This run uses the IHP SG13G2 PDK with a modified .lib file. The gates' delay, capacitance and power values were changed, so the results differ from those of the original IHP SG13G2. The other PDK files (.lef, .gds, wire RC) are unchanged.

<file path="config.mk">
export PLATFORM = ihp-sg13g2
export DESIGN_NAME = id_operand_stage
export DESIGN_NICKNAME = d
export VERILOG_FILES = /design/src/rtl/id_operand_stage.sv
export SDC_FILE = /design/constraint.sdc
export NUM_CORES = 1
export LEC_CHECK = 0
export BUFFER_PORTS_ARGS = -buffer_cell sg13g2_buf_4
export CAP_MARGIN = 15
export CORE_MARGIN = 18
export CORE_UTILIZATION = 40
export CTS_CLUSTER_SIZE = 6
export DETAILED_ROUTE_END_ITERATION = 10
export LIB_FILES = /design/modified/sg13g2_stdcell_typ_1p20V_25C.lib
export PLACE_DENSITY = 0.68
export RECOVER_POWER = 100
export SYNTH_ARGS = -nofsm -noshare
export SYNTH_HDL_FRONTEND = slang
export SYNTH_SLANG_ARGS = --single-unit
</file>
<file path="constraint.sdc">
create_clock -name clk -period 1.79 [get_ports clk]
set_input_delay 0.179 -clock clk [delete_from_list [all_inputs] [get_ports clk]]
set_output_delay 0.179 -clock clk [all_outputs]
set_load 0.02 [all_outputs]
</file>
<file path="src/rtl/id_operand_stage.sv">
// -----------------------------------------------------------------------------
// id_operand_stage
//   Decode-side operand stage placed directly after the GPR file. It drives the
//   register-file read addresses, resolves both source operands (EX/MEM/WB
//   bypass, forced zero for $0), detects load-use hazards and inserts bubbles
//   for them. It owns the ID/EX pipeline register, which has a valid/ready
//   handshake on both sides. A saturating counter records load-use stall
//   cycles for performance debug.
//
// Ports
//   clk, resetn              clock, asynchronous active-low reset
//   flush                    kill the ID/EX register contents
//   id_valid / id_ready      upstream handshake
//   id_pc, id_rs, id_rt,
//   id_use_rs, id_use_rt,
//   id_wreg, id_wen,
//   id_is_load               decoded instruction fields
//   rf_rs, rf_rt             register-file read addresses
//   rf_outA, rf_outB         register-file read data (combinational)
//   exf_*, memf_*, wbf_*     bypass sources from EX, MEM and WB
//   ex_valid / ex_ready      downstream handshake
//   ex_pc, ex_srcA, ex_srcB,
//   ex_wreg, ex_wen,
//   ex_is_load               registered payload for EX
//   stall_cnt                saturating load-use stall cycle count
// -----------------------------------------------------------------------------
module id_operand_stage #(
    parameter int DW    = 32,
    parameter int CNT_W = 32
) (
    input  logic             clk,
    input  logic             resetn,
    input  logic             flush,
    input  logic             id_valid,
    output logic             id_ready,
    input  logic [31:0]      id_pc,
    input  logic [4:0]       id_rs,
    input  logic [4:0]       id_rt,
    input  logic             id_use_rs,
    input  logic             id_use_rt,
    input  logic [4:0]       id_wreg,
    input  logic             id_wen,
    input  logic             id_is_load,
    output logic [4:0]       rf_rs,
    output logic [4:0]       rf_rt,
    input  logic [DW-1:0]    rf_outA,
    input  logic [DW-1:0]    rf_outB,
    input  logic             exf_wen,
    input  logic [4:0]       exf_wreg,
    input  logic [DW-1:0]    exf_data,
    input  logic             exf_is_load,
    input  logic             memf_wen,
    input  logic [4:0]       memf_wreg,
    input  logic [DW-1:0]    memf_data,
    input  logic             wbf_wen,
    input  logic [4:0]       wbf_wreg,
    input  logic [DW-1:0]    wbf_data,
    output logic             ex_valid,
    input  logic             ex_ready,
    output logic [31:0]      ex_pc,
    output logic [DW-1:0]    ex_srcA,
    output logic [DW-1:0]    ex_srcB,
    output logic [4:0]       ex_wreg,
    output logic             ex_wen,
    output logic             ex_is_load,
    output logic [CNT_W-1:0] stall_cnt
);

    // Bypass priority: youngest producer wins. An EX-stage load has no result
    // yet, so it is skipped here and handled by the interlock instead. WB is
    // needed because the regfile write lands on the same edge as our capture.
    function automatic logic [DW-1:0] resolve(
        input logic [4:0]    idx,
        input logic [DW-1:0] rf_data,
        input logic          f_ex_wen,
        input logic [4:0]    f_ex_wreg,
        input logic [DW-1:0] f_ex_data,
        input logic          f_ex_ld,
        input logic          f_mem_wen,
        input logic [4:0]    f_mem_wreg,
        input logic [DW-1:0] f_mem_data,
        input logic          f_wb_wen,
        input logic [4:0]    f_wb_wreg,
        input logic [DW-1:0] f_wb_data
    );
        if (idx == 5'd0)
            return '0;
        else if (f_ex_wen && f_ex_wreg == idx && !f_ex_ld)
            return f_ex_data;
        else if (f_mem_wen && f_mem_wreg == idx)
            return f_mem_data;
        else if (f_wb_wen && f_wb_wreg == idx)
            return f_wb_data;
        else
            return rf_data;
    endfunction

    function automatic logic [CNT_W-1:0] sat_inc(input logic [CNT_W-1:0] v);
        return (&v) ? v : v + {{(CNT_W-1){1'b0}}, 1'b1};
    endfunction

    logic [DW-1:0]    opa_p0;
    logic [DW-1:0]    opb_p0;
    logic             hazard_p0;
    logic             adv_p0;

    logic             vld_p1;
    logic [31:0]      pc_p1;
    logic [DW-1:0]    srca_p1;
    logic [DW-1:0]    srcb_p1;
    logic [4:0]       wreg_p1;
    logic             wen_p1;
    logic             ld_p1;
    logic [CNT_W-1:0] stall_cnt_q;

    // ---- Stage p0: operand resolution, interlock, handshake (combinational)
    assign rf_rs = id_rs;
    assign rf_rt = id_rt;

    assign opa_p0 = resolve(id_rs, rf_outA, exf_wen, exf_wreg, exf_data, exf_is_load,
                            memf_wen, memf_wreg, memf_data, wbf_wen, wbf_wreg, wbf_data);
    assign opb_p0 = resolve(id_rt, rf_outB, exf_wen, exf_wreg, exf_data, exf_is_load,
                            memf_wen, memf_wreg, memf_data, wbf_wen, wbf_wreg, wbf_data);

    // Only sources the instruction actually reads can stall it; $0 never does.
    assign hazard_p0 = id_valid && exf_wen && exf_is_load && (exf_wreg != 5'd0) &&
                       ((id_use_rs && exf_wreg == id_rs) || (id_use_rt && exf_wreg == id_rt));

    assign adv_p0   = !vld_p1 || ex_ready;
    assign id_ready = adv_p0 && !hazard_p0 && !flush;

    // ---- Stage p1: ID/EX register
    always_ff @(posedge clk or negedge resetn) begin
        if (!resetn) begin
            vld_p1      <= 1'b0;
            pc_p1       <= '0;
            srca_p1     <= '0;
            srcb_p1     <= '0;
            wreg_p1     <= '0;
            wen_p1      <= 1'b0;
            ld_p1       <= 1'b0;
            stall_cnt_q <= '0;
        end else begin
            if (flush) begin
                vld_p1 <= 1'b0;
            end else if (adv_p0) begin
                // A hazard loads a bubble; the ID instruction retries next cycle.
                vld_p1  <= id_valid && !hazard_p0;
                pc_p1   <= id_pc;
                srca_p1 <= opa_p0;
                srcb_p1 <= opb_p0;
                wreg_p1 <= id_wreg;
                wen_p1  <= id_wen;
                ld_p1   <= id_is_load;
            end
            if (hazard_p0 && adv_p0 && !flush)
                stall_cnt_q <= sat_inc(stall_cnt_q);
        end
    end

    assign ex_valid   = vld_p1;
    assign ex_pc      = pc_p1;
    assign ex_srcA    = srca_p1;
    assign ex_srcB    = srcb_p1;
    assign ex_wreg    = wreg_p1;
    assign ex_wen     = wen_p1;
    assign ex_is_load = ld_p1;
    assign stall_cnt  = stall_cnt_q;

endmodule

</file>
<file path="ihp-sg13g2_excerpts/config.mk">
# Some lines of ihp-sg13g2/config.mk
# The design's config.mk overrides what is set with ?=.
export DONT_USE_CELLS += \
sg13g2_lgcp_1 \
sg13g2_sighold \
sg13g2_slgcp_1 \
sg13g2_dfrbp_2
export MIN_ROUTING_LAYER    ?= Metal2
export MAX_ROUTING_LAYER    ?= Metal5
</file>
<file path="ihp-sg13g2_excerpts/tech.lef">
# Some lines of ihp-sg13g2/lef/sg13g2_tech.lef
LAYER Metal1
  TYPE ROUTING ;
  DIRECTION HORIZONTAL ;
  PITCH 0.42 ;
  WIDTH 0.16 ;
END Metal1
LAYER Metal2
  TYPE ROUTING ;
  DIRECTION VERTICAL ;
  PITCH 0.48 ;
  WIDTH 0.20 ;
END Metal2
LAYER Metal3
  TYPE ROUTING ;
  DIRECTION HORIZONTAL ;
  PITCH 0.42 ;
  WIDTH 0.20 ;
END Metal3
LAYER Metal4
  TYPE ROUTING ;
  DIRECTION VERTICAL ;
  PITCH 0.48 ;
  WIDTH 0.20 ;
END Metal4
LAYER Metal5
  TYPE ROUTING ;
  DIRECTION HORIZONTAL ;
  PITCH 0.42 ;
  WIDTH 0.20 ;
END Metal5
# Some lines of ihp-sg13g2/lef/sg13g2_stdcell.lef
SITE CoreSite
  CLASS CORE ;
  SIZE 0.48 BY 3.78 ;
END CoreSite
</file>
<file path="ihp-sg13g2_excerpts/setRC.tcl">
# Some lines of ihp-sg13g2/setRC.tcl
# Resistance in kohm and capacitance in pF, per um of wire. Final timing uses extracted values instead.
set_layer_rc -layer Metal2 -resistance 2.53519E-03 -capacitance 1.69121E-04
set_layer_rc -layer Metal3 -resistance 1.54329E-03 -capacitance 1.82832E-04
set_layer_rc -layer Metal4 -resistance 6.31424E-04 -capacitance 1.66454E-04
set_layer_rc -layer Metal5 -resistance 6.84051E-04 -capacitance 8.57431E-05
set_wire_rc -signal -resistance 2.07259E-03 -capacitance 1.73072E-04
set_wire_rc -clock -resistance 2.48603E-03 -capacitance 1.44812E-04
</file>
<file path="ihp-sg13g2_excerpts/modified/cells.lib">
/* modified .lib: these are not the original PDK's values */
/* An excerpt, not the whole library; the values are the modified ones that the flow read. It holds,
   for a selection of cell families, the type with the most total area after synthesis of the first
   run. It also covers part of the worst setup path after synthesis of the first run. Some of that
   path's arcs have their delay table, with only the index points near the path's slews and loads.
   Of an arc's conditions, only those that set its delay on the path are kept. Further tables are
   examples, with their first few index points only. Everything else is left out. */
/* /design/modified/sg13g2_stdcell_typ_1p20V_25C.lib (modified) */
library (sg13g2_stdcell_typ_1p20V_25C) {
  delay_model : table_lookup;
  capacitive_load_unit (1,pf);
  leakage_power_unit : "1pW";
  time_unit : "1ns";
  voltage_unit : "1V";
  input_threshold_pct_fall : 50;
  input_threshold_pct_rise : 50;
  nom_voltage : 1.2;
  output_threshold_pct_fall : 50;
  output_threshold_pct_rise : 50;
  slew_lower_threshold_pct_fall : 20;
  slew_lower_threshold_pct_rise : 20;
  slew_upper_threshold_pct_fall : 80;
  slew_upper_threshold_pct_rise : 80;
  power_lut_template (POWER_7x7ds1) {
    variable_1 : input_transition_time;
    variable_2 : total_output_net_capacitance;
  }
  lu_table_template (TIMING_DELAY_7x7ds1) {
    variable_1 : input_net_transition;
    variable_2 : total_output_net_capacitance;
  }
  power_lut_template (passive_POWER_7x1ds1) {
    variable_1 : input_transition_time;
  }
  cell (sg13g2_a22oi_1) {
    area : 10.8486;
    cell_leakage_power : 176.359;
    pin (Y) {
      direction : "output";
      function : "!((A1*A2)+(B1*B2))";
      timing () {
        related_pin : "A1";
        timing_sense : negative_unate;
        timing_type : combinational;
        cell_rise (TIMING_DELAY_7x7ds1) {
          index_1 ("0.0186, 0.0966, 0.174");
          index_2 ("0.001, 0.0234, 0.039");
          values ( \
            "0.0605643, 0.207816, 0.30883", \
            "0.0918714, 0.245119, 0.34655", \
            "0.110489, 0.276168, 0.378507" \
          );
        }
      }
      internal_power () {
        related_pin : "B2";
        rise_power (POWER_7x7ds1) {
          index_1 ("0.0186, 0.0966, 0.174");
          index_2 ("0.001, 0.0234");
          values ( \
            "0.0027888, 0.00305214", \
            "0.00250341, 0.00280845", \
            "0.00255989, 0.00278753" \
          );
        }
      }
    }
    pin (A1) {
      direction : "input";
      capacitance : 0.00285532;
    }
    pin (A2) {
      direction : "input";
      capacitance : 0.00284803;
    }
    pin (B1) {
      direction : "input";
      capacitance : 0.00279484;
    }
    pin (B2) {
      direction : "input";
      capacitance : 0.00277416;
    }
  }
  cell (sg13g2_and4_1) {
    area : 14.5152;
    cell_leakage_power : 328.123;
    pin (X) {
      direction : "output";
      function : "(A*B*C*D)";
      timing () {
        related_pin : "A";
        timing_sense : positive_unate;
        timing_type : combinational;
        cell_rise (TIMING_DELAY_7x7ds1) {
          index_1 ("0.0186, 0.0966");
          index_2 ("0.001, 0.0234, 0.039");
          values ( \
            "0.0967155, 0.167152, 0.205885", \
            "0.122281, 0.193301, 0.231965" \
          );
        }
      }
    }
    pin (A) {
      direction : "input";
      capacitance : 0.0020143;
    }
    pin (B) {
      direction : "input";
      capacitance : 0.00212142;
    }
    pin (C) {
      direction : "input";
      capacitance : 0.00211751;
    }
    pin (D) {
      direction : "input";
      capacitance : 0.00212428;
    }
  }
  cell (sg13g2_buf_1) {
    area : 7.2576;
    cell_leakage_power : 163.269;
    pin (X) {
      direction : "output";
      function : "A";
    }
    pin (A) {
      direction : "input";
      capacitance : 0.00176544;
    }
  }
  cell (sg13g2_buf_8) {
    area : 23.5872;
    pin (X) {
      direction : "output";
      function : "A";
      timing () {
        related_pin : "A";
        timing_sense : positive_unate;
        timing_type : combinational;
        cell_rise (TIMING_DELAY_7x7ds1) {
          index_1 ("0.0186, 0.0966");
          index_2 ("0.001, 0.1872");
          values ( \
            "0.069838, 0.160889", \
            "0.117098, 0.209619" \
          );
        }
      }
    }
    pin (A) {
      direction : "input";
      capacitance : 0.00668131;
    }
  }
  cell (sg13g2_dfrbpq_1) {
    area : 48.9888;
    cell_leakage_power : 1174.19;
    pin (Q) {
      direction : "output";
      function : "IQ";
      timing () {
        related_pin : "CLK";
        timing_sense : non_unate;
        timing_type : rising_edge;
        cell_rise (TIMING_DELAY_7x7ds1) {
          index_1 ("0.0186, 0.0966");
          index_2 ("0.0234, 0.039");
          values ( \
            "0.181676, 0.217195", \
            "0.212956, 0.24857" \
          );
        }
      }
    }
    pin (CLK) {
      direction : "input";
      capacitance : 0.00218805;
      internal_power () {
        rise_power (passive_POWER_7x1ds1) {
          index_1 ("0.0186, 0.0966");
          values ( \
            "0.0132562, 0.0127926" \
          );
        }
      }
    }
    pin (D) {
      direction : "input";
      capacitance : 0.0011215;
    }
    pin (RESET_B) {
      direction : "input";
      capacitance : 0.00401846;
    }
    ff (IQ,IQN) {
      clear : "RESET_B'";
      clocked_on : "CLK";
      next_state : "D";
    }
  }
  cell (sg13g2_inv_1) {
    area : 5.4432;
    cell_leakage_power : 144.907;
    pin (Y) {
      direction : "output";
      function : "!(A)";
      timing () {
        related_pin : "A";
        timing_sense : negative_unate;
        timing_type : combinational;
        cell_rise (TIMING_DELAY_7x7ds1) {
          index_1 ("0.0186, 0.0966");
          index_2 ("0.001, 0.0234");
          values ( \
            "0.0152179, 0.0628237", \
            "0.0294767, 0.0942605" \
          );
        }
      }
    }
    pin (A) {
      direction : "input";
      capacitance : 0.00298215;
    }
  }
  cell (sg13g2_mux2_1) {
    area : 18.144;
    cell_leakage_power : 512.385;
    pin (X) {
      direction : "output";
      function : "(!S*A0)+(S*A1)";
      timing () {
        related_pin : "A0";
        timing_sense : positive_unate;
        timing_type : combinational;
        cell_rise (TIMING_DELAY_7x7ds1) {
          index_1 ("0.0186, 0.0966");
          index_2 ("0.001, 0.0234");
          values ( \
            "0.0777625, 0.147273", \
            "0.112718, 0.182556" \
          );
        }
      }
      internal_power () {
        related_pin : "S";
        rise_power (POWER_7x7ds1) {
          index_1 ("0.0186, 0.0966");
          index_2 ("0.001, 0.0234, 0.039");
          values ( \
            "0.0130705, 0.0136186, 0.0136582", \
            "0.012939, 0.0134593, 0.0135434" \
          );
        }
      }
    }
    pin (A0) {
      direction : "input";
      capacitance : 0.00278055;
    }
    pin (A1) {
      direction : "input";
      capacitance : 0.00288461;
    }
    pin (S) {
      direction : "input";
      capacitance : 0.00505031;
    }
  }
  cell (sg13g2_nand2_1) {
    area : 7.2576;
    cell_leakage_power : 219.363;
    pin (Y) {
      direction : "output";
      function : "!(A*B)";
    }
    pin (A) {
      direction : "input";
      capacitance : 0.00222217;
    }
    pin (B) {
      direction : "input";
      capacitance : 0.00229315;
    }
  }
  cell (sg13g2_nand4_1) {
    area : 10.8864;
    pin (Y) {
      direction : "output";
      function : "!(A*B*C*D)";
      timing () {
        related_pin : "C";
        timing_sense : negative_unate;
        timing_type : combinational;
        cell_fall (TIMING_DELAY_7x7ds1) {
          index_1 ("0.0186, 0.0966, 0.174");
          index_2 ("0.001, 0.0234, 0.039");
          values ( \
            "0.0839411, 0.272541, 0.402398", \
            "0.11113, 0.304328, 0.434628", \
            "0.130129, 0.33196, 0.462995" \
          );
        }
      }
    }
    pin (A) {
      direction : "input";
      capacitance : 0.00221069;
    }
    pin (B) {
      direction : "input";
      capacitance : 0.00231796;
    }
    pin (C) {
      direction : "input";
      capacitance : 0.00233238;
    }
    pin (D) {
      direction : "input";
      capacitance : 0.00230949;
    }
  }
  cell (sg13g2_nor2_1) {
    area : 7.2576;
    cell_leakage_power : 151.75;
    pin (Y) {
      direction : "output";
      function : "!(A+B)";
    }
    pin (A) {
      direction : "input";
      capacitance : 0.00319271;
    }
    pin (B) {
      direction : "input";
      capacitance : 0.00306501;
    }
  }
  cell (sg13g2_nor4_2) {
    area : 21.7728;
    pin (Y) {
      direction : "output";
      function : "!(A+B+C+D)";
      timing () {
        related_pin : "D";
        timing_sense : negative_unate;
        timing_type : combinational;
        cell_rise (TIMING_DELAY_7x7ds1) {
          index_1 ("0.0186, 0.0966, 0.174");
          index_2 ("0.001, 0.0468, 0.078");
          values ( \
            "0.0635112, 0.346712, 0.535118", \
            "0.0882679, 0.372842, 0.561975", \
            "0.106498, 0.400693, 0.589643" \
          );
        }
      }
    }
    pin (A) {
      direction : "input";
      capacitance : 0.00604682;
    }
    pin (B) {
      direction : "input";
      capacitance : 0.00600302;
    }
    pin (C) {
      direction : "input";
      capacitance : 0.00595566;
    }
    pin (D) {
      direction : "input";
      capacitance : 0.00581067;
    }
  }
  cell (sg13g2_o21ai_1) {
    area : 9.072;
    cell_leakage_power : 183.628;
    pin (Y) {
      direction : "output";
      function : "!((A1+A2)*B1)";
      timing () {
        related_pin : "A1";
        timing_sense : negative_unate;
        timing_type : combinational;
        cell_rise (TIMING_DELAY_7x7ds1) {
          index_1 ("0.0186, 0.0966, 0.174");
          index_2 ("0.001, 0.0234, 0.039");
          values ( \
            "0.082215, 0.275061, 0.40711", \
            "0.117278, 0.314919, 0.447317", \
            "0.140077, 0.349031, 0.481913" \
          );
        }
      }
    }
    pin (A1) {
      direction : "input";
      capacitance : 0.00259609;
    }
    pin (A2) {
      direction : "input";
      capacitance : 0.00257226;
    }
    pin (B1) {
      direction : "input";
      capacitance : 0.00247142;
    }
  }
  cell (sg13g2_or4_1) {
    area : 14.5152;
    cell_leakage_power : 172.512;
    pin (X) {
      direction : "output";
      function : "(A+B+C+D)";
      timing () {
        related_pin : "B";
        timing_sense : positive_unate;
        timing_type : combinational;
        cell_fall (TIMING_DELAY_7x7ds1) {
          index_1 ("0.0186, 0.0966");
          index_2 ("0.001, 0.0234");
          values ( \
            "0.143247, 0.211924", \
            "0.164202, 0.233003" \
          );
        }
      }
    }
    pin (A) {
      direction : "input";
      capacitance : 0.00256197;
    }
    pin (B) {
      direction : "input";
      capacitance : 0.00247218;
    }
    pin (C) {
      direction : "input";
      capacitance : 0.00243975;
    }
    pin (D) {
      direction : "input";
      capacitance : 0.00235847;
    }
  }
  cell (sg13g2_xnor2_1) {
    area : 14.5152;
    pin (Y) {
      direction : "output";
      function : "!(A^B)";
      timing () {
        related_pin : "B";
        timing_sense : positive_unate;
        timing_type : combinational;
        when : "A";
        cell_fall (TIMING_DELAY_7x7ds1) {
          index_1 ("0.0966, 0.174");
          index_2 ("0.001, 0.0234");
          values ( \
            "0.0883643, 0.167978", \
            "0.106036, 0.186633" \
          );
        }
      }
    }
    pin (A) {
      direction : "input";
      capacitance : 0.00556557;
    }
    pin (B) {
      direction : "input";
      capacitance : 0.00503743;
    }
  }
  cell (sg13g2_xor2_1) {
    area : 14.5152;
    cell_leakage_power : 310.493;
    pin (X) {
      direction : "output";
      function : "(A^B)";
    }
    pin (A) {
      direction : "input";
      capacitance : 0.00568782;
    }
    pin (B) {
      direction : "input";
      capacitance : 0.00508425;
    }
  }
}
</file>
# results with the modified .lib
# Cells and area after synthesis of the first run, for the excerpt's cell types
# synth_cells_by_type
cell_type,count,total_area_um2
dfrbpq_1,136,6662.5
mux2_1,104,1887.0
a22oi_1,97,1052.3
o21ai_1,66,598.8
nand2_1,75,544.3
xor2_1,36,522.5
inv_1,71,386.5
buf_1,50,362.9
xnor2_1,24,348.4
nor2_1,39,283.0
buf_8,5,117.9
nand4_1,9,98.0
and4_1,6,87.1
or4_1,4,58.1
nor4_2,2,43.5
other types (13),126,1404.3
all cells,850,14457.1

# Worst setup path after synthesis of the first run, arc by arc
# Ideal clock, no wire load.
# synth_path_start
path_type,flip-flop to flip-flop
launch_clk_at_ns,0.0000
# synth_path_arcs
cell_type,pins,edge_in_out,in_slew_ns,fanout,load_pF,cell_delay_ns,out_arrival_ns
dfrbpq_1,CLK->Q,rise->rise,0.0000,2,0.0268,0.1819,0.1819
buf_8,A->X,rise->rise,0.0957,5,0.0143,0.1231,0.3051
and4_1,A->X,rise->rise,0.0305,1,0.0068,0.1188,0.4239
buf_8,A->X,rise->rise,0.0461,5,0.0117,0.0918,0.5157
nand4_1,C->Y,rise->fall,0.0260,1,0.0028,0.1014,0.6171
buf_4,A->X,fall->fall,0.0868,4,0.0113,0.1280,0.7451
or4_1,B->X,fall->fall,0.0328,1,0.0028,0.1525,0.8976
buf_4,A->X,fall->fall,0.0337,4,0.0145,0.0989,0.9964
nor4_2,D->Y,fall->rise,0.0334,4,0.0123,0.1384,1.1348
nand4_1,D->Y,rise->fall,0.1714,1,0.0050,0.1690,1.3038
xnor2_1,B->Y,fall->fall,0.1081,1,0.0011,0.0914,1.3952
# synth_capture
arrival_time_ns,1.3952
t_required_ns,1.6905
setup_slack_ns,0.2953

# results with the modified .lib
==> impl.org, run 1 <==
** Yosys
- The largest total area in the synthesized netlist belongs to dfrbpq_1.
- Area share of the largest cell type after synthesis :: 46.1%
- The number of nets in the synthesized netlist is 1085.
- Cell types occupying the most area after synthesis :: dfrbpq_1 46%, mux2_1 13%, a22oi_1 7.3%, o21ai_1 4.1%, nand2_1 3.8%
- Yosys reg bits :: 136
- The synthesized netlist contains 28 unique library cells.
- Ranking of synthesized cells by instance count :: 136 x dfrbpq_1, 104 x mux2_1, 97 x a22oi_1
- Most common flop cell mapped by yosys :: dfrbpq_1
- Mean post-synth cell area :: 17.0 um^2
- Post-synthesis cell count :: 850
- Sequential element share of the synthesized area :: 46.1%
- Most frequent cell after synthesis :: dfrbpq_1
- Synthesis warning total :: 1
- Cell area after synthesis :: 0.0145 mm^2

** Global routing
- Pin count of the biggest net entering global routing :: 17
- The number of global-route vias before repair came to 9095.
- Total overflow reported by the global router :: 0
- Aggregate global-route resource usage :: 12.4%
- The initial antenna violation count was 0.
- The first global-routing pass estimated 70.9 mm of wire.

** Timing
- Hold Fails Final Rpt :: 0
- The count of final max-slew check failures was 0.
- Derived from the worst setup path, the maximum achievable clock frequency is 0.585 GHz.
- The number of max-fanout violations in the final report came to 1.
- Max_slew headroom :: 85.4%
- Setup repair after global routing missed its margin :: false
- For the pin with the worst max-slew slack, the measured transition is 366 ps.
- Clock skew on the completed layout was measured at 17.6 ps.
- In the final timing run, aggregate negative setup slack is 0 ps.
- Setup violations remaining at the end of the flow were counted as 0.
- Period minus WS final :: 1710 ps
- Period utilization :: 95.6%

** Layout
- The number of antenna diodes in the final layout is 0.
- Area delta synth->final :: 51.7%
- NumNets Final :: 1634
- Cells with a size suffix above 1 make up 22.6% of the layout.
- Finished Cell Area :: 0.0219 mm^2

** Floorplanning
- 382 I/O pins were placed.
- Starting utilization of the core area :: 40.4%
- The flow inserted 0 tap cells.
- In this run the core area contains 50 standard-cell rows.
- Area of the die :: 0.0511 mm^2
- DIE HEIGHT :: 226 um
- The die is 226 um wide.
- The total area inside the core boundary comes to 0.0358 mm^2.

** Drt
- Number of iterations in the first detailed-routing pass :: 4
- Final routed DRC violation total :: 0
- Total number of vias :: 8600
- Via-per-instance ratio :: 6.12
- Routed len/inst :: 34.7 um
- Post-detailed-routing wire length :: 48.8 mm
- For this block, the initial DRC count from the detailed router was 615.
- Once detail routing completed, the nets flagged for antenna violations numbered 0.

** Worst setup path
- Standard cell with the maximum stage delay on the critical path :: dlygate4sd3_1
- The critical path in this run is classified as in2reg.
- Worst endpoint data arrival time :: 2060 ps
- R2R Setup Slk :: 310 ps
- Kind of start point of the critical path :: input pin
- Endpoint class of the critical path :: flip-flop
- Cell breakdown of the critical path :: buf_4 > xor2_1 > nor4_1 > and3_1 > buf_1 > buf_2 > mux2_1 > dlygate4sd3_1 > o21ai_1 > nand2_1
- The number of buffers and inverters on the critical path is 4.
- Biggest cell delay along the critical path :: 470 ps
- CP required :: 2140 ps
- Peak fanout along the critical path :: 5
- Cell family with the largest share of critical-path delay :: buffers and inverters

** Placed design
- DP HPWL :: 38.1 mm
- In this run the cell area measured after placement is 0.0201 mm^2.
- In this run the tool buffered the top-level ports with 381 buffer cells.
- Gp weighted congestion :: 0.610

** Min path
- In this run the worst hold path is classified as in2reg.

** Clock tree
- Number of sinks on the clock net :: 136
- The root buffer cell chosen for the clock tree is buf_8.
- Clk buf depth :: 3
- Clock-pin slew reported for the worst setup and hold paths after clock tree synthesis :: 30 ps
- In this run the number of H-tree levels came out at 5.
- In this run the post-CTS setup repair buffer count came out at 0.
- TritonCTS built the clock tree.
- Number of buffers created by CTS :: 49
- Skew-Pair Late Insertion Delay :: 440 ps

** Power and ir drop
- In this run the static leakage power is 2.00 uW.
- For this design the ratio of total power to cell area is 526 mW/mm^2.
- IR analysis of the VDD net gives a maximum drop of 11500 uV.

** Status
- Status :: finished, violations left
- The checks that failed: max-fanout violations.

** Flow run
- # Max-Cap Violations :: 0
==> layer usage <==
layer / vias up / global-route usage, % / wire length (um)
Metal1: 4226 / - / -
Metal2: 4137 / 29.6 / 24500
Metal3: 233 / 20.8 / 23100
Metal4: 4 / 0.0774 / 1140
Metal5: - / 0 / 27
==> metrics by stage <==
step | instances | total power [uW] | utilization (%) | setup slack [ps] | hold slack [ps]
floorplan | 850 | 6090 | - | 295 | 225
global placement | 1266 | 7120 | 56.1 | 164 | 229
detailed placement | 1266 | 7130 | 56.1 | 119 | 229
CTS | 1396 | 11700 | 63.8 | 39.1 | 3.86
global route | 1405 | 11800 | 61.2 | 34.6 | 15.2
finish | 1405 | 11500 | 61.2 | 79.2 | 45.2
==> tightest hold or removal path, cell delays in order <==
cell	delay (ps)
buf_4	70
inv_1	30
a22oi_1	60
nand2_1	40
o21ai_1	70
==> worst paths after layout <==
path	start	cells past startpoint	end
max	id_rs[1]	10	ex_srcA[22]
min	memf_data[0]	5	ex_srcB[0]
max reg2reg	stall_cnt[12]	6	stall_cnt[28]
min reg2reg	stall_cnt[9]	1	stall_cnt[9]
max in group asynchronous	resetn	4	stall_cnt[15]
min in group asynchronous	resetn	1	ex_srcB[9]
==> registers in the layout, summed over array words and instances (netlist names) <==
name        count
ex_pc          32
ex_srcA        32
ex_srcB        32
stall_cnt      32
ex_wreg         5
ex_is_load      1
ex_valid        1
ex_wen          1
==> report_power, final <==
group          total, uW  internal [uW]  switching (uW)
Combinational       1590            893             696
Clock               4520           3520            1000
Sequential          5420           5310             105
==> logic make-up (layout without fill, tap and decap cells) <==
kind of cell              Yosys count  count (layout)  synth area share (%)
AOI/OAI and AO/OA                 198             198                  14.8
xor gates and xnor gates           60              60                  6.02
muxes                             104             104                  13.1
buffers and inverters             164             719                  8.68
and+or+nand+nor                   188             188                  11.3
DFF                               136             136                  46.1
==> area by class of cell <==
cell class / instances / area [um^2]
clock buffers: 57 / 1580
fillers: 1811 / 13900
inverters: 71 / 386
multi-input cells: 550 / 6540
flip-flops and latches: 136 / 6660
repair buffers: 591 / 6760
==> what timing repair did <==
action | CTS | global route
hold buffers | 73 | 9
setup endpoints to repair | 0 | 1
gates resized for setup | 0 | 2
hold endpoints to repair | 104 | 5
==> layout by cell type (no fill, tap or decap), types with 36 or more instances in the layout <==
| cell | Yosys | final |
|---|---|---|
| a22oi_1 | 97 | 97 |
| buf_1 | 50 | 251 |
| buf_4 | 8 | 232 |
| dfrbpq_1 | 136 | 136 |
| dlygate4sd3_1 | 0 | 82 |
| inv_1 | 71 | 71 |
| mux2_1 | 104 | 104 |
| nand2_1 | 75 | 75 |
| nor2_1 | 39 | 39 |
| o21ai_1 | 66 | 66 |
| xor2_1 | 36 | 36 |
No activity file was read; power rests on OpenSTA's default activity.
==> inputs of run 2 (changes only) <==
--- a/config.mk
+++ b/config.mk
@@ -7,6 +7,7 @@
 export LEC_CHECK = 0
 export BUFFER_PORTS_ARGS = -buffer_cell sg13g2_buf_4
 export CAP_MARGIN = 15
+export CORE_ASPECT_RATIO = 1.4
 export CORE_MARGIN = 18
 export CORE_UTILIZATION = 40
 export CTS_CLUSTER_SIZE = 6
# results with the modified .lib
==> impl.org, run 2 (synthesis gave the netlist of run 1 again) <==
** Placed design
- Cell Count Post-Placement :: 1267 (+0.079%)
- The worst-case setup slack after placement is 32.8 ps (-85.7 ps).
- The HPWL after detailed placement is 36.9 mm (-3.0%).
- The number of port buffers was 381 (unchanged).
- Total cell area at the placement stage :: 0.0201 mm^2 (about the same)
- Gp weighted congestion :: 0.589 (-3.4%)

** Clock tree
- The clock transition at the registers of the reported paths was 30 ps (about the same).
- Skew-Pair Late Insertion Delay :: 430 ps (about the same)
- The post-cts gate resize count was 0 (unchanged).
- Number of buffers created by CTS :: 49 (unchanged)
- Number of sinks on the clock net :: 136 (unchanged)
- Clock tree from TritonCTS :: built
- The total number of H-tree levels came to 5 (unchanged).
- Clk buf depth :: 3 (unchanged)
- Root Driver :: buf_8
- The number of buffers inserted for hold repair after clock tree synthesis was 73 (unchanged).
- Setup bufs post-CTS :: 0 (unchanged)

** Timing
- Number of max-fanout violations in the final report :: 1 (unchanged)
- Max_slew headroom :: 85.0% (-0.43 points)
- The worst clock skew on the final layout was 5.22 ps (-12.4 ps).
- Number of pins exceeding their max-slew limit in the final report :: 0 (unchanged)
- Setup repair after global routing left no endpoint under its margin.
- The post-layout worst setup margin is 68.5 ps (-10.8 ps).
- The highest achievable clock rate was 0.581 GHz (-0.62%).
- Hold Slack :: 38.9 ps (-6.26 ps)
- Period minus WS final :: 1720 ps (+10.8 ps)
- Setup_tns :: 0 ps (unchanged)
- The worst-margin pin slew is 377 ps (+10.7 ps).
- The count of final hold-check violations was 0 (unchanged).
- Final number of setup-violating endpoints :: 0 (unchanged)
- The final cycle utilization of the critical path came to 96.2% (+0.60 points).

** Worst setup path
- Peak fanout along the critical path :: 5 (unchanged)
- The worst-case reg-to-reg path depth was 6 (unchanged).
- The critical path data arrival time was 1540 ps (-520 ps).
- R2R Setup Slk :: 150 ps (-160 ps)
- The worst setup path is captured at an output pin.
- STA classifies the critical path startpoint as an input pin.
- Critical path class :: in2out
- CP required :: 1610 ps (-530 ps)

** Status
- The run finished, with violations left.
- Violations in the final reports :: max-fanout violations

** Drt
- The average wire per standard cell is 33.9 um (-2.3%).
- The detailed-route DRC error count is 0 (unchanged).
- The first-iteration detailed-routing DRC count is 540 (-12%).
- The total wire length after detailed routing was 47.4 mm (-2.9%).
- Via-per-instance ratio :: 6.01 (-1.9%)
- The number of vias after detailed routing came to 8391 (-2.4%).
- Detail Route Antenna Nets :: 0 (unchanged)
- Number of iterations in the first detailed-routing pass :: 5 (+1)

** Layout
- Post-layout instance count excluding filler cells :: 1397 (-0.57%)
- Area delta synth->final :: 50.6%
- Diodes inserted :: 0 (unchanged)
- Register cell area after layout :: 0.00666 mm^2 (unchanged)
- Most used cells in the layout excluding fill and tap cells :: 259 x buf_1, 233 x buf_4, 136 x dfrbpq_1, 104 x mux2_1, 97 x a22oi_1
- Ratio of cells with drive above 1 in the final layout :: 22.1% (-0.44 points)
- Finished Cell Area :: 0.0218 mm^2 (-0.72%)
- NumNets Final :: 1626 (-0.49%)
- Leaving out fill and tap cells, the most frequent cell in the layout is buf_1.
- The number of fillers in the final layout is 1839 (+1.5%).
- Area of the multi-input gates :: 0.00653 mm^2 (-0.17%)

** Floorplanning
- The full die area is 0.0513 mm^2 (+0.38%).
- The initial cell density of the core was 40.4% (+0.090 points).
- The tap cell count was 0 (unchanged).
- The floorplan core area came to 0.0358 mm^2 (-0.22%).
- Floorplan die width :: 197 um (-13%)
- DIE HEIGHT :: 261 um (+15%)
- The number of placed I/O pins is 382 (unchanged).
- The number of standard-cell rows in the floorplan is 59 (+18%).

** Global routing
- The residual overflow from global routing was 0 (unchanged).
- The first-pass GRT wire length is 69.2 mm (-2.5%).
- The total routing usage reported by global routing is 12.1% (-0.34 points).
- The number of global-route vias before repair was 8884 (-2.3%).
- The initial antenna violation count is 0 (unchanged).
- Pin count of the biggest net entering global routing :: 17 (unchanged)

** Power and ir drop
- Power per unit of standard cell area :: 527 mW/mm^2 (+0.31%)
- Share of power burned in combinational logic :: 13.5% (-0.3 points)
- The sequential power share came to 47.1% (about the same).
- Clock network fraction of total power :: 39.4% (+0.2 points)
- The internal power component is 9710 uW (-0.20%).
- Lkg Pwr :: 1.99 uW (-0.53%)
- The switching fraction of total power was 15.5% (-0.18 points).
- Worst voltage drop across the vdd grid :: 15000 uV (+30%)
- The power spent charging and discharging nets is 1770 uW (-1.6%).

** Flow run
- # Max-Cap Violations :: 0 (unchanged)

** Min path
- The cell count of the worst hold path was 5 (unchanged).
- Hold Crit Class :: in2reg
==> run 2: changes by cell type in the layout (fill, tap and decap cells not counted) <==
cell           before  now
buf_1             251  259
buf_2              34   26
buf_4             232  233
dlygate4sd3_1      82   73
nor4_1             10   11
nor4_2              2    1
==> run 2: worst paths after layout <==
| check | start | endpoint |
|---|---|---|
| min reg2reg | stall_cnt[5] | stall_cnt[5] |
| min | memf_data[3] | ex_srcA[3] |
| max | flush | id_ready |
| max reg2reg | stall_cnt[13] | stall_cnt[28] |
| min in group asynchronous | resetn | ex_wreg[0] |
| max in group asynchronous | resetn | ex_pc[6] |
==> run 2: layout make-up <==
type / instances / area share [%]
clock buffers: 57 / 7.24
inverters: 71 / 1.77
multi-input cells: 550 / 30.0
flip-flops and latches: 136 / 30.6
repair buffers: 583 / 30.4
==> run 2: per-layer routing <==
metal | vias up | GRT usage, % | wire length, um
Metal1 | 4192 | - | -
Metal2 | 3987 | 30.6 | 24900
Metal3 | 212 | 18.6 | 21000
Metal4 | 0 | 0.360 | 1560
Metal5 | - | 0 | 0
==> run 2: power groups by stage <==
stage               clock network (uW)  logic (uW)  registers [uW]
global placement                     0        1640            5460
floorplan                            0         484            5610
detailed placement                   0        1660            5460
finish                            4520        1550            5410
global route                      4710        1650            5430
CTS                               4530        1790            5420
==> run 2: stage by stage <==
| stage | power (uW) | util (%) |
|---|---|---|
| 2_1_floorplan | 6090 | - |
| 3_3_place_gp | 7100 | 56.2 |
| 3_5_place_dp | 7110 | 56.2 |
| 4_1_cts | 11700 | 64.0 |
| 5_1_grt | 11800 | 60.9 |
| 6_report | 11500 | 60.9 |
==> run 2: critical path: stages <==
cell,delay [ps]
dlygate4sd3_1,460
buf_4,110
nand2b_1,140
buf_1,210
buf_1,190
nor2_1,100
buf_4,160
